$ cat src/rtl/shifter_defs.sv
// shifter_defs: shared op and FSM state encodings for the iterative shifter.
package shifter_defs;
    localparam logic [1:0] OP_SLL = 2'b00;
    localparam logic [1:0] OP_SRL = 2'b01;
    localparam logic [1:0] OP_SRA = 2'b10;
    localparam logic [1:0] OP_ROR = 2'b11;
    typedef enum logic [1:0] {
        ST_IDLE  = 2'd0,
        ST_SHIFT = 2'd1,
        ST_DONE  = 2'd2
    } state_e;
endpackage

$ cat src/rtl/shift_step.sv
// shift_step: combinational shift of data by 0..MAX_STEP bits, built as a log-stage mux chain.
module shift_step
    import shifter_defs::*;
#(
    parameter  int WIDTH    = 32,
    parameter  int MAX_STEP = 4,
    localparam int SW       = $clog2(MAX_STEP) + 1
) (
    input  logic [WIDTH-1:0] data,
    input  logic [1:0]       op,
    input  logic [SW-1:0]    step,
    output logic [WIDTH-1:0] result
);
    logic [SW:0][WIDTH-1:0] stg;
    assign stg[0] = data;
    for (genvar i = 0; i < SW; i++) begin : g_stage
        localparam int A = 1 << i;
        logic [WIDTH-1:0] sra, sh;
        // kept separate so the ternary below cannot strip the signedness of >>>
        assign sra = $signed(stg[i]) >>> A;
        always_comb begin
            sh = op == OP_SLL ? stg[i] << A :
                 op == OP_SRL ? stg[i] >> A :
                 op == OP_SRA ? sra : (stg[i] >> A) | (stg[i] << (WIDTH - A));
        end
        assign stg[i+1] = step[i] ? sh : stg[i];
    end
    assign result = stg[SW];
endmodule

$ cat src/rtl/iter_shifter.sv
// iter_shifter: multi-cycle SLL/SRL/SRA/ROR unit consuming up to MAX_STEP bits of shift per clock,
// with a start/busy/done handshake.
module iter_shifter
    import shifter_defs::*;
#(
    parameter int WIDTH    = 32,
    parameter int SHAMT_W  = 5,
    parameter int MAX_STEP = 4
) (
    input  logic               clock,
    input  logic               reset,
    input  logic               start,
    input  logic [1:0]         op,
    input  logic [WIDTH-1:0]   in,
    input  logic [SHAMT_W-1:0] shamt,
    output logic [WIDTH-1:0]   out,
    output logic               busy,
    output logic               done
);
    localparam int SW = $clog2(MAX_STEP) + 1;
    state_e             state_q, state_d;
    logic [WIDTH-1:0]   out_q, out_d, stepped;
    logic [SHAMT_W-1:0] rem_q, rem_d;
    logic [1:0]         op_q, op_d;
    logic [SW-1:0]      step;
    logic               busy_q, done_q, accept;
    assign step   = rem_q >= SHAMT_W'(MAX_STEP) ? SW'(MAX_STEP) : rem_q[SW-1:0];
    assign accept = start && state_q != ST_SHIFT;
    shift_step #(.WIDTH(WIDTH), .MAX_STEP(MAX_STEP)) u_step (
        .data  (out_q),
        .op    (op_q),
        .step  (step),
        .result(stepped)
    );
    always_comb begin
        state_d = state_q;
        out_d   = out_q;
        rem_d   = rem_q;
        op_d    = op_q;
        if (accept) begin
            out_d   = in;
            op_d    = op;
            rem_d   = shamt;
            state_d = shamt != '0 ? ST_SHIFT : ST_DONE;
        end else if (state_q == ST_SHIFT) begin
            out_d   = stepped;
            rem_d   = rem_q - SHAMT_W'(step);
            state_d = rem_d == '0 ? ST_DONE : ST_SHIFT;
        end else if (state_q == ST_DONE) begin
            state_d = ST_IDLE;
        end
    end
    always_ff @(posedge clock or posedge reset) begin
        if (reset) begin
            state_q <= ST_IDLE;
            out_q   <= '0;
            rem_q   <= '0;
            op_q    <= '0;
            busy_q  <= 1'b0;
            done_q  <= 1'b0;
        end else begin
            state_q <= state_d;
            out_q   <= out_d;
            rem_q   <= rem_d;
            op_q    <= op_d;
            busy_q  <= state_d == ST_SHIFT;
            done_q  <= state_d == ST_DONE;
        end
    end
    assign out  = out_q;
    assign busy = busy_q;
    assign done = done_q;
endmodule

$ cat config.mk
export PLATFORM = asap7
export DESIGN_NAME = iter_shifter
export DESIGN_NICKNAME = d
export VERILOG_FILES = /design/src/rtl/shifter_defs.sv /design/src/rtl/shift_step.sv /design/src/rtl/iter_shifter.sv
export SDC_FILE = /design/constraint.sdc
export NUM_CORES = 1
export LEC_CHECK = 0
export BUFFER_PORTS_ARGS = -buffer_cell BUFx2_ASAP7_75t_R
export CORE_MARGIN = 2
export CORE_UTILIZATION = 60
export CORNER = WC
export CTS_CLUSTER_SIZE = 25
export DETAILED_ROUTE_END_ITERATION = 10
export PLACE_DENSITY = 0.84
export SYNTH_ARGS = -nofsm -noshare
export SYNTH_HDL_FRONTEND = slang
export SYNTH_SLANG_ARGS = --single-unit
$ cat constraint.sdc
# times in ps, capacitances in fF
create_clock -name clock -period 960 [get_ports clock]
set_input_delay 144 -clock clock [delete_from_list [all_inputs] [get_ports clock]]
set_output_delay 144 -clock clock [all_outputs]
set_load 10 [all_outputs]
==> summary.md, run 1 <==
| Metric | Value |
|---|---|
| Routability cong. | 0.6038 |
| Residual DRC | 0 |
| Row count | 41 |
| Share of layout cells above drive strength 1 | 36.64% |
| Mapped Cells | 652 |
| Max-cap violations | 0 |
| Crit path DAT | 769 ps |
| Fin crit share | 71.23% |
| PnR worst setup slack | 276.2 ps |
| Hold Crit Class | input port to asynchronous set/reset pin |
| Final Skew | 5.167 ps |
| Outcome | completed |
| Root Buffer | BUFx4 |
| Crit path max fanout | 40 |
| Input/output buffers | 75 |
| Fillers | 720 |
| Nets | 756 |
| Post-Syn Area | 75.76 µm² |
| Worst slew pin tran | 253.3 ps |
| Slew Viols, Final | 0 |
| Post-synthesis sequential area ratio | 21.52% |
| Die ar. | 232.1 µm² |
| Lkg Pwr | 771.1 nW |
| Clock buffer depth | 2 |
| DIE HEIGHT | 15.24 µm |
| Clk sinks | 43 |
| Inserted Diodes | 0 |
| Yosys Warn Count | 1 |
| Unrepaired setup endpoints after global routing | no |
| Via Count | 7203 |
| Setup violators final | 0 |
| CP startpoint kind | flip-flop |
| Setup TNS Final | 0 ps |
| TritonCTS clock tree | built |
| GR Util All Layers | 10.88% |
| Max Fclk | 1462 MHz |
| GRT overflow | 0 |
| Critical Path Sink Type | flip-flop |
| Sw frac | 52.46% |
| Hold buffers post-CTS | 0 |
| Ports | 76 |
| P_int | 0.3218 mW |
| Crit path required time | 1045 ps |
| Place WS | 308.5 ps |
| DRT Pass-1 Iters | 5 |
| Final WL | 2164 µm |
| Post-DR vias/cell | 9.038 |
| Clock network power share | 4.1% |
| Combinational share of power | 78.9% |
| Initial Util | 61.22% |
| WL/cell | 2.715 µm |
| Post_cts resized | 0 |
| Net switching power | 0.3560 mW |
| Relative slew slack | 20.84% |
| Final critical-path required period | 683.8 ps |
| Seq pwr share | 17.0% |
| Insertion delay to the later sink of the worst-skew pair | 88 ps |
| DRT iter0 DRCs | 359 |
| Post-DP HPWL | 1476 µm |
| Core area | 123.7 µm² |
| First-pass GRT wire length | 3304 µm |
| Register bit total from synthesis | 43 |
| TritonCTS Buffers | 5 |
| Die Span X | 15.24 µm |
| Mean post-synth cell area | 0.1162 µm² |
| Worst Path Class, Setup | flip-flop to flip-flop |
| Post-CTS setup buffer count | 0 |
| P per Cell Area | 8368 mW/mm² |
| H-tree Lvls | 2 |
| Worst vdd ir | 0.004209 V |
| Synthesis-to-layout area growth | 7.043% |
| Fin. Hold Viols | 0 |
| Largest net degree at the start of global routing | 80 |
| Post-synth cell types | 41 |
| Clock slew at reported path FFs | 43 ps |
| Vias in the first global route | 6302 |
| DRT antenna net count | 0 |
| Utilization after layout | 65.54% |
==> routing by layer <==
layer / part of all wire [%] / track usage [%] / up-vias / wire, µm
M2: 29 / 23.53 / 3741 / 630
M1: - / - / 2501 / -
M7: 0 / 0 / - / 0
M3: 50 / 22.58 / 857 / 1077
M6: 0.046 / 0 / 0 / 1
M5: 3.5 / 2.543 / 2 / 75
M4: 18 / 4.202 / 102 / 379
==> layout make-up <==
cell class	instances	area, µm²	area share [%]
clock buffer	6	0.7144	0.8810
clock inverter	2	0.1750	0.2157
inverter	48	2.129	2.625
multi-input combinational	487	51.18	63.11
sequential	43	16.30	20.10
tap	82	2.391	2.949
tie	43	1.881	2.319
timing repair buffer	86	6.328	7.803
==> cell families (layout without fill, tap and decap cells) <==
kind of cell    after synthesis  after routing  synth area share (%)
compound gates              302            302                 44.84
buf+inv                     121            142                 10.87
other cells                   1             43               0.05774
simple gates                185            185                 22.71
flops                        43             43                 21.52
==> Yosys cell counts, drive strengths merged <==
master     count  area, µm²
AO21         100      8.748
BUF           73      6.124
OA211         58      6.765
OA21          58      5.919
AND3          53      4.753
INV           48      2.114
OR3           44      3.849
DFFASRHQN     43      16.30
NAND2         26      2.333
AND2          19      1.779
AO221         14      2.041
AOI21         14      1.633
NOR2          13      1.137
OAI21         12      1.400
AND4           9     0.9185
OR2            8     0.6998
AO32           7     0.8165
AOI211         7      1.225
OA22           7      1.021
OAI22          7      1.021
OR4            6     0.6124
AO22           4     0.5249
OA31           4     0.8748
AO31           3     0.6998
NAND3          3     0.6124
OA33           3     0.4374
OR5            3     0.3499
AO211          2     0.4666
AOI22          1     0.1458
NOR3           1     0.1604
OA221          1     0.2333
TIEHI          1    0.04374
==> cell usage in the layout, fill, tap and decap left out, drive strengths merged, types with 4 or more instances in the layout <==
cell,netlist,layout
OA22,7,7
DFFASRHQN,43,43
OR4,6,6
NAND2,26,26
AND3,53,53
AND2,19,19
INV,48,50
BUF,73,92
OA31,4,4
OA21,58,58
AO21,100,100
OR3,44,44
AO22,4,4
AO32,7,7
NOR2,13,13
OR2,8,8
OA211,58,58
AO221,14,14
AOI211,7,7
TIEHI,1,43
OAI22,7,7
OAI21,12,12
AOI21,14,14
AND4,9,9
==> critical path: stages (launching register included) <==
cell and delay, ps:
DFFASRHQNx1 86, BUFx2 93, INVx2 134, NAND2x2 149, OA211x2 82, AOI211x1 20
OA211x2 56, AO221x1 48
==> worst paths after layout <==
kind                       cells past startpoint                  from  slack [ps]              endpoint
min in group clock                             2                 op[1]          83   op_q[1]$_DFFE_PP0P_
hold / removal                                 2                 reset          77   out[30]$_DFFE_PP0P_
max in group asynchronous                      3                 reset         718   out[13]$_DFFE_PP0P_
setup reg to reg                               7  rem_q[0]$_DFFE_PP0P_         276    out[8]$_DFFE_PP0P_
setup / recovery                               7  rem_q[0]$_DFFE_PP0P_         276    out[8]$_DFFE_PP0P_
hold reg to reg                                2  state_q[0]$_DFF_PP0_          98  state_q[1]$_DFF_PP0_
==> metrics by stage <==
step                cells  hold WS [ps]  instance area, µm²  total power [mW]
floorplan             694         92.09               77.59            0.5918
global placement      789         95.60               80.20            0.6352
detailed placement    789         97.41               80.20            0.6406
CTS                   797         77.35               81.09            0.6692
global route          797         79.31               81.09            0.6959
finish                797         76.69               81.09            0.6786
==> registers in the layout, summed over array words and instances (netlist names) <==
| name | flops |
|---|---|
| busy | 1 |
| done | 1 |
| op_q | 2 |
| out | 32 |
| rem_q | 5 |
| state_q | 2 |
==> power by group through the flow <==
stage | sequential (mW) | clock (mW) | combinational (mW)
2_1_floorplan | 0.101 | 0 | 0.491
3_5_place_dp | 0.115 | 0 | 0.526
3_3_place_gp | 0.114 | 0 | 0.521
5_1_grt | 0.117 | 0.0291 | 0.550
4_1_cts | 0.114 | 0.0279 | 0.527
6_report | 0.115 | 0.0278 | 0.536
(Power assumes the default switching activity.)
==> inputs of run 2 (changes only) <==
ABC_AREA = 1   (was unset)
PLACE_DENSITY = 0.83   (was 0.84)
clock period = 700 ps   (was 960 ps; I/O delays follow)
==> summary.md, run 2 <==
| Metric | Value |
|---|---|
| Outcome | completed |
| Post_cts resized | 0 |
| Row count | 46 |
| Post-synth cell types | 30 |
| Post-Syn Area | 95.85 µm² |
| Post-synth ARST share | 100.0% |
| CP startpoint kind | flip-flop |
| Max FFs per register | 32 |
| Largest net degree at the start of global routing | 46 |
| Commonest cells after routing, fill and taps aside | 146 x AOI21x1, 145 x NAND2x1, 129 x OAI21x1 |
| Vias in the first global route | 7006 |
| Insertion delay to the later sink of the worst-skew pair | 88 ps |
| Slew Viols, Final | 0 |
| Hold path depth | 2 |
| Commonest non-fill, non-tap cell in the layout | AOI21x1 |
| Yosys Warn Count | 1 |
| Hold Crit Class | input port to flip-flop |
| Post-synth top area share | 17.77% |
| Post-DR vias/cell | 7.637 |
| Place WS | 115.4 ps |
| Root Buffer | BUFx4 |
| WL/cell | 2.339 µm |
| Top_reg_cell synth | DFFASRHQNx1 |
| Share of layout cells above drive strength 1 | 15.50% |
| Post-synthesis sequential area ratio | 17.01% |
| Lkg Pwr | 977.4 nW |
| Die Span X | 16.64 µm |
| Hold buffers post-CTS | 0 |
| Residual DRC | 0 |
| GRT overflow | 0 |
| Clock buffer depth | 2 |
| Crit path max fanout | 13 |
| DIE HEIGHT | 16.64 µm |
| Fillers | 926 |
| H-tree Lvls | 2 |
| Nets | 970 |
| Initial Util | 61.34% |
| Clock slew at reported path FFs | 43 ps |
| Post-synth top area cell | AOI21x1 |
| Mean post-synth cell area | 0.1142 µm² |
| Worst hold slack | 41.15 ps |
| Input/output buffers | 75 |
| Max Fclk | 1685 MHz |
| Crit path DAT | 653 ps |
| WL M3 | 1181 µm |
| Mapped Cells | 839 |
| DRT iter0 DRCs | 155 |
| Most area-consuming cells after synthesis | AOI21x1 18%, DFFASRHQNx1 17%, OAI21x1 16%, NAND2x1 13%, NOR2x1 7.9% |
| Core area | 156.3 µm² |
| Setup TNS Final | 0 ps |
| Tot Pwr | 0.9330 mW |
| Worst Path Class, Setup | flip-flop to flip-flop |
| Final critical-path required period | 593.6 ps |
| TritonCTS clock tree | built |
| Wl on M2 | 798 µm |
| Final Skew | 6.094 ps |
| Inserted Diodes | 0 |
| Commonest cells in the netlist | 146 x AOI21x1, 145 x NAND2x1, 129 x OAI21x1 |
| Register bit total from synthesis | 43 |
| Relative slew slack | 27.34% |
| DRT Pass-1 Iters | 4 |
| Fin. Hold Viols | 0 |
| DRT antenna net count | 0 |
| Via Count | 7797 |
| Worst slew pin tran | 232.5 ps |
| Post-DP HPWL | 1866 µm |
| P per Cell Area | 8971 mW/mm² |
| Die ar. | 276.9 µm² |
| Setup violators final | 0 |
| Synthesis-to-layout area growth | 8.503% |
| Final WL | 2388 µm |
| Unrepaired setup endpoints after global routing | no |
| Critical Path Sink Type | flip-flop |
| Crit path required time | 759 ps |
| Max-cap violations | 0 |
| Post-CTS setup buffer count | 0 |
| Top-count cell post-synth | AOI21x1 |
| PnR worst setup slack | 106.4 ps |
| TritonCTS Buffers | 5 |
| GR Util All Layers | 10.44% |
| M4 routed WL | 339 µm |
| Fin crit share | 84.80% |
| First-pass GRT wire length | 3777 µm |
| Worst reg2reg path depth | 10 |
| Worst vdd ir | 0.002791 V |
| Routability cong. | 0.6276 |
| Clk sinks | 43 |
| Ports | 76 |
-- run 2: critical path: stages, from the launching register on --
cell,delay (ps)
DFFASRHQNx1,141
INVx2,44
NOR2x2,59
NAND2x2,34
BUFx2,90
OAI21x1,59
NAND2x1,40
OAI21x1,21
NAND2x1,24
OAI21x1,18
NAND2x1,22
-- run 2: path summary, 6_finish.rpt --
check,startpoint,to,slack (ps)
min in group asynchronous,reset,rem_q[4]$_DFFE_PP0P_,51
hold / removal,op[0],op_q[0]$_DFFE_PP0P_,41
setup reg to reg,rem_q[2]$_DFFE_PP0P_,out[27]$_DFFE_PP0P_,106
hold reg to reg,state_q[0]$_DFF_PP0_,state_q[0]$_DFF_PP0_,99
max in group asynchronous,reset,out[23]$_DFFE_PP0P_,484
setup / recovery,rem_q[2]$_DFFE_PP0P_,out[27]$_DFFE_PP0P_,106
-- run 2: cell families (layout without fill, tap and decap cells) --
logic type	Yosys count	after routing	synth area share, %
compound gates	330	330	39.60
buf+inv	151	199	9.462
other cells	1	43	0.04563
simple gates	314	314	33.89
flops	43	43	17.01
-- run 2: metal layers --
layer | global-route usage [%] | part of all wire [%] | vias up
M3 | 21.46 | 49 | 622
M2 | 23.73 | 33 | 4198
M1 | - | - | 2916
M5 | 2.062 | 2.9 | 0
M7 | 0 | 0 | -
M4 | 3.118 | 14 | 61
M6 | 0 | 0 | 0
-- run 2: layout make-up --
type / instances / area (µm²) / share of cell area [%]
tap: 92 / 2.683 / 2.580
multi-input combinational: 644 / 70.44 / 67.73
clock buffer: 5 / 0.5103 / 0.4907
timing repair buffer: 102 / 7.873 / 7.570
inverter: 89 / 4.082 / 3.925
tie: 43 / 1.881 / 1.808
sequential: 43 / 16.30 / 15.67
clock inverter: 3 / 0.2333 / 0.2243
-- run 2: power breakdown --
group,leakage [nW],internal (mW),switching (mW),total (mW)
Sequential,98.2,0.0961,0.0402,0.136
Clock,11.8,0.0117,0.0217,0.0334
Combinational,867,0.235,0.527,0.763
-- run 2: metrics by stage --
| stage | std cells | util, % | cell area (µm²) |
|---|---|---|---|
| after floorplan | 881 | - | 97.69 |
| after global placement | 1013 | 66.08 | 103.3 |
| after detailed placement | 1013 | 66.08 | 103.3 |
| after CTS | 1021 | 66.55 | 104.0 |
| after global routing | 1021 | 66.55 | 104.0 |
| final | 1021 | 66.55 | 104.0 |
==> inputs of run 3 (changes only) <==
CORE_UTILIZATION = 55   (was 60)
PLACE_DENSITY = 0.8   (was 0.83)
clock period = 490 ps   (was 700 ps; I/O delays follow)
==> summary.md, run 3 (synthesis gave the netlist of run 2 again) <==
| Metric | Value |
|---|---|
| Outcome | complete, but fails checks |
| Failing checks | negative setup slack |
| Setup violators final | 9 |
| Crit path max fanout | 17 |
| Fillers | 919 |
| Post-DP HPWL | 2032 µm |
| Final critical-path required period | 492.0 ps |
| Worst vdd ir | 0.003907 V |
| CP startpoint kind | flip-flop |
| Fin cells | 1088 |
| Input/output buffers | 75 |
| Die ar. | 295.9 µm² |
| Clk sinks | 43 |
| H-tree Lvls | 2 |
| Clock buffer depth | 2 |
| DRT Pass-1 Iters | 3 |
| Ports | 76 |
| Fin. Hold Viols | 0 |
| Tot Pwr | 1.422 mW |
| P per Cell Area | 12780 mW/mm² |
| WL/cell | 2.337 µm |
| Synthesis-to-layout area growth | 16.09% |
| Max Fclk | 2032 MHz |
| Initial Util | 56.36% |
| Hold Crit Class | input port to flip-flop |
| TritonCTS clock tree | built |
| Post-DR vias/cell | 7.610 |
| Slew Viols, Final | 0 |
| DRT antenna net count | 0 |
| Net switching power | 0.8730 mW |
| Lkg Pwr | 1152 nW |
| Vias in the first global route | 7333 |
| Place WS | -13.81 ps |
| Finished Cell Area | 111.3 µm² |
| Critical Path Sink Type | flip-flop |
| Worst Path Class, Setup | flip-flop to flip-flop |
| Relative slew slack | 44.01% |
| Largest net degree at the start of global routing | 24 |
| PnR worst setup slack | -2.049 ps |
| Row count | 48 |
| Inserted Diodes | 0 |
| Area after DPL | 108.7 µm² |
| Max FFs per register | 32 |
| Max-cap violations | 0 |
| Unrepaired setup endpoints after global routing | yes |
| GR Util All Layers | 10.17% |
| Nets | 1033 |
| Sw frac | 61.38% |
| First-pass GRT wire length | 3938 µm |
| Core area | 170.1 µm² |
| Worst slew pin tran | 179.2 ps |
| Routability cong. | 0.6113 |
| Commonest non-fill, non-tap cell in the layout | AOI21x1 |
| DRT iter0 DRCs | 173 |
| Share of layout cells above drive strength 1 | 21.17% |
| TritonCTS Buffers | 5 |
| GRT overflow | 0 |
| Crit path required time | 578 ps |
| Crit path DAT | 580 ps |
| Clock slew at reported path FFs | 47 ps |
| Clock network power share | 3.6% |
| P_int | 0.5482 mW |
| Residual DRC | 0 |
| Root Buffer | BUFx4 |
| Final WL | 2543 µm |
| Insertion delay to the later sink of the worst-skew pair | 89 ps |
| Seq pwr share | 12.6% |
| Combinational share of power | 83.9% |
| Final Skew | 6.655 ps |
| DIE HEIGHT | 17.20 µm |
| Die Span X | 17.20 µm |
| Placed cell count | 1071 |
| Via Count | 8280 |
| Commonest cells after routing, fill and taps aside | 146 x AOI21x1, 145 x NAND2x1, 129 x OAI21x1 |
| Fin crit share | 100.4% |
run 3: cell types whose count changed in the layout (fill, tap and decap cells not counted), moves of 3 or more:
cell / previous run / this run
BUFx3: 6 / 28
BUFx2: 90 / 111
BUFx6f: 3 / 17
BUFx12f: 0 / 4
BUFx4f: 0 / 4
INVx3: 4 / 1
run 3: area by class of cell:
class,instances,area (µm²),area share [%]
inverters,89,4.155,3.734
flip-flops and latches,43,16.30,14.65
clock inverters,3,0.2916,0.2621
repair buffers,165,14.65,13.17
tie cells,43,1.881,1.690
multi-input cells,644,70.68,63.52
well taps,96,2.799,2.516
clock buffers,5,0.5103,0.4586
run 3: worst paths after layout:
kind	startpoint	end	slack, ps	cells after the start
setup / recovery	rem_q[3]$_DFFE_PP0P_	out[23]$_DFFE_PP0P_	-2	11
hold / removal	op[1]	op_q[1]$_DFFE_PP0P_	7	2
setup reg to reg	rem_q[3]$_DFFE_PP0P_	out[23]$_DFFE_PP0P_	-2	11
hold reg to reg	state_q[0]$_DFF_PP0_	state_q[0]$_DFF_PP0_	95	1
max in group asynchronous	reset	out[27]$_DFFE_PP0P_	330	3
min in group asynchronous	reset	out[10]$_DFFE_PP0P_	17	2
run 3: what timing repair did:
item / 4_1_cts / 5_1_grt
setup buffers: 2 / 6
hold buffers: 0 / 0
gates resized for setup: 1 / 22
gates cloned: 0 / 1
setup endpoints to repair: 4 / 32
pin swaps: 0 / 19
run 3: power by group through the flow:
stage | clock [mW] | combinational (mW) | sequential (mW)
5_1_grt | 0.0533 | 1.24 | 0.182
3_3_place_gp | 0 | 1.15 | 0.181
3_5_place_dp | 0 | 1.16 | 0.182
2_1_floorplan | 0 | 0.979 | 0.176
4_1_cts | 0.0512 | 1.17 | 0.179
6_report | 0.0507 | 1.19 | 0.179
run 3: stage by stage:
stage	utilization, %	hold slack (ps)	TNS, ps
6_report	65.43	7.152	-11.24
5_1_grt	65.43	5.400	-370.2
4_1_cts	64.51	7.419	-1.364
3_5_place_dp	63.94	96.14	-16.01
3_3_place_gp	63.94	95.80	-3.359
2_1_floorplan	-	80.71	-97.65
run 3: layer usage:
| layer | up-vias | track usage, % | wire length [µm] |
|---|---|---|---|
| M5 | 0 | 1.659 | 57 |
| M7 | - | 0 | 0 |
| M2 | 4471 | 23.88 | 854 |
| M6 | 0 | 0 | 0 |
| M3 | 704 | 21.00 | 1276 |
| M1 | 3042 | - | - |
| M4 | 63 | 2.369 | 354 |
run 3: worst max-delay path: stages (launching register included):
cell         delay, ps
DFFASRHQNx1        124
NAND2x2             53
NOR2x2              39
BUFx3               40
NAND3x2             38
BUFx12f             49
AO21x1              41
INVx1               20
OAI21x1             23
NAND2x1             18
OAI21x1             22
NAND2x1             16
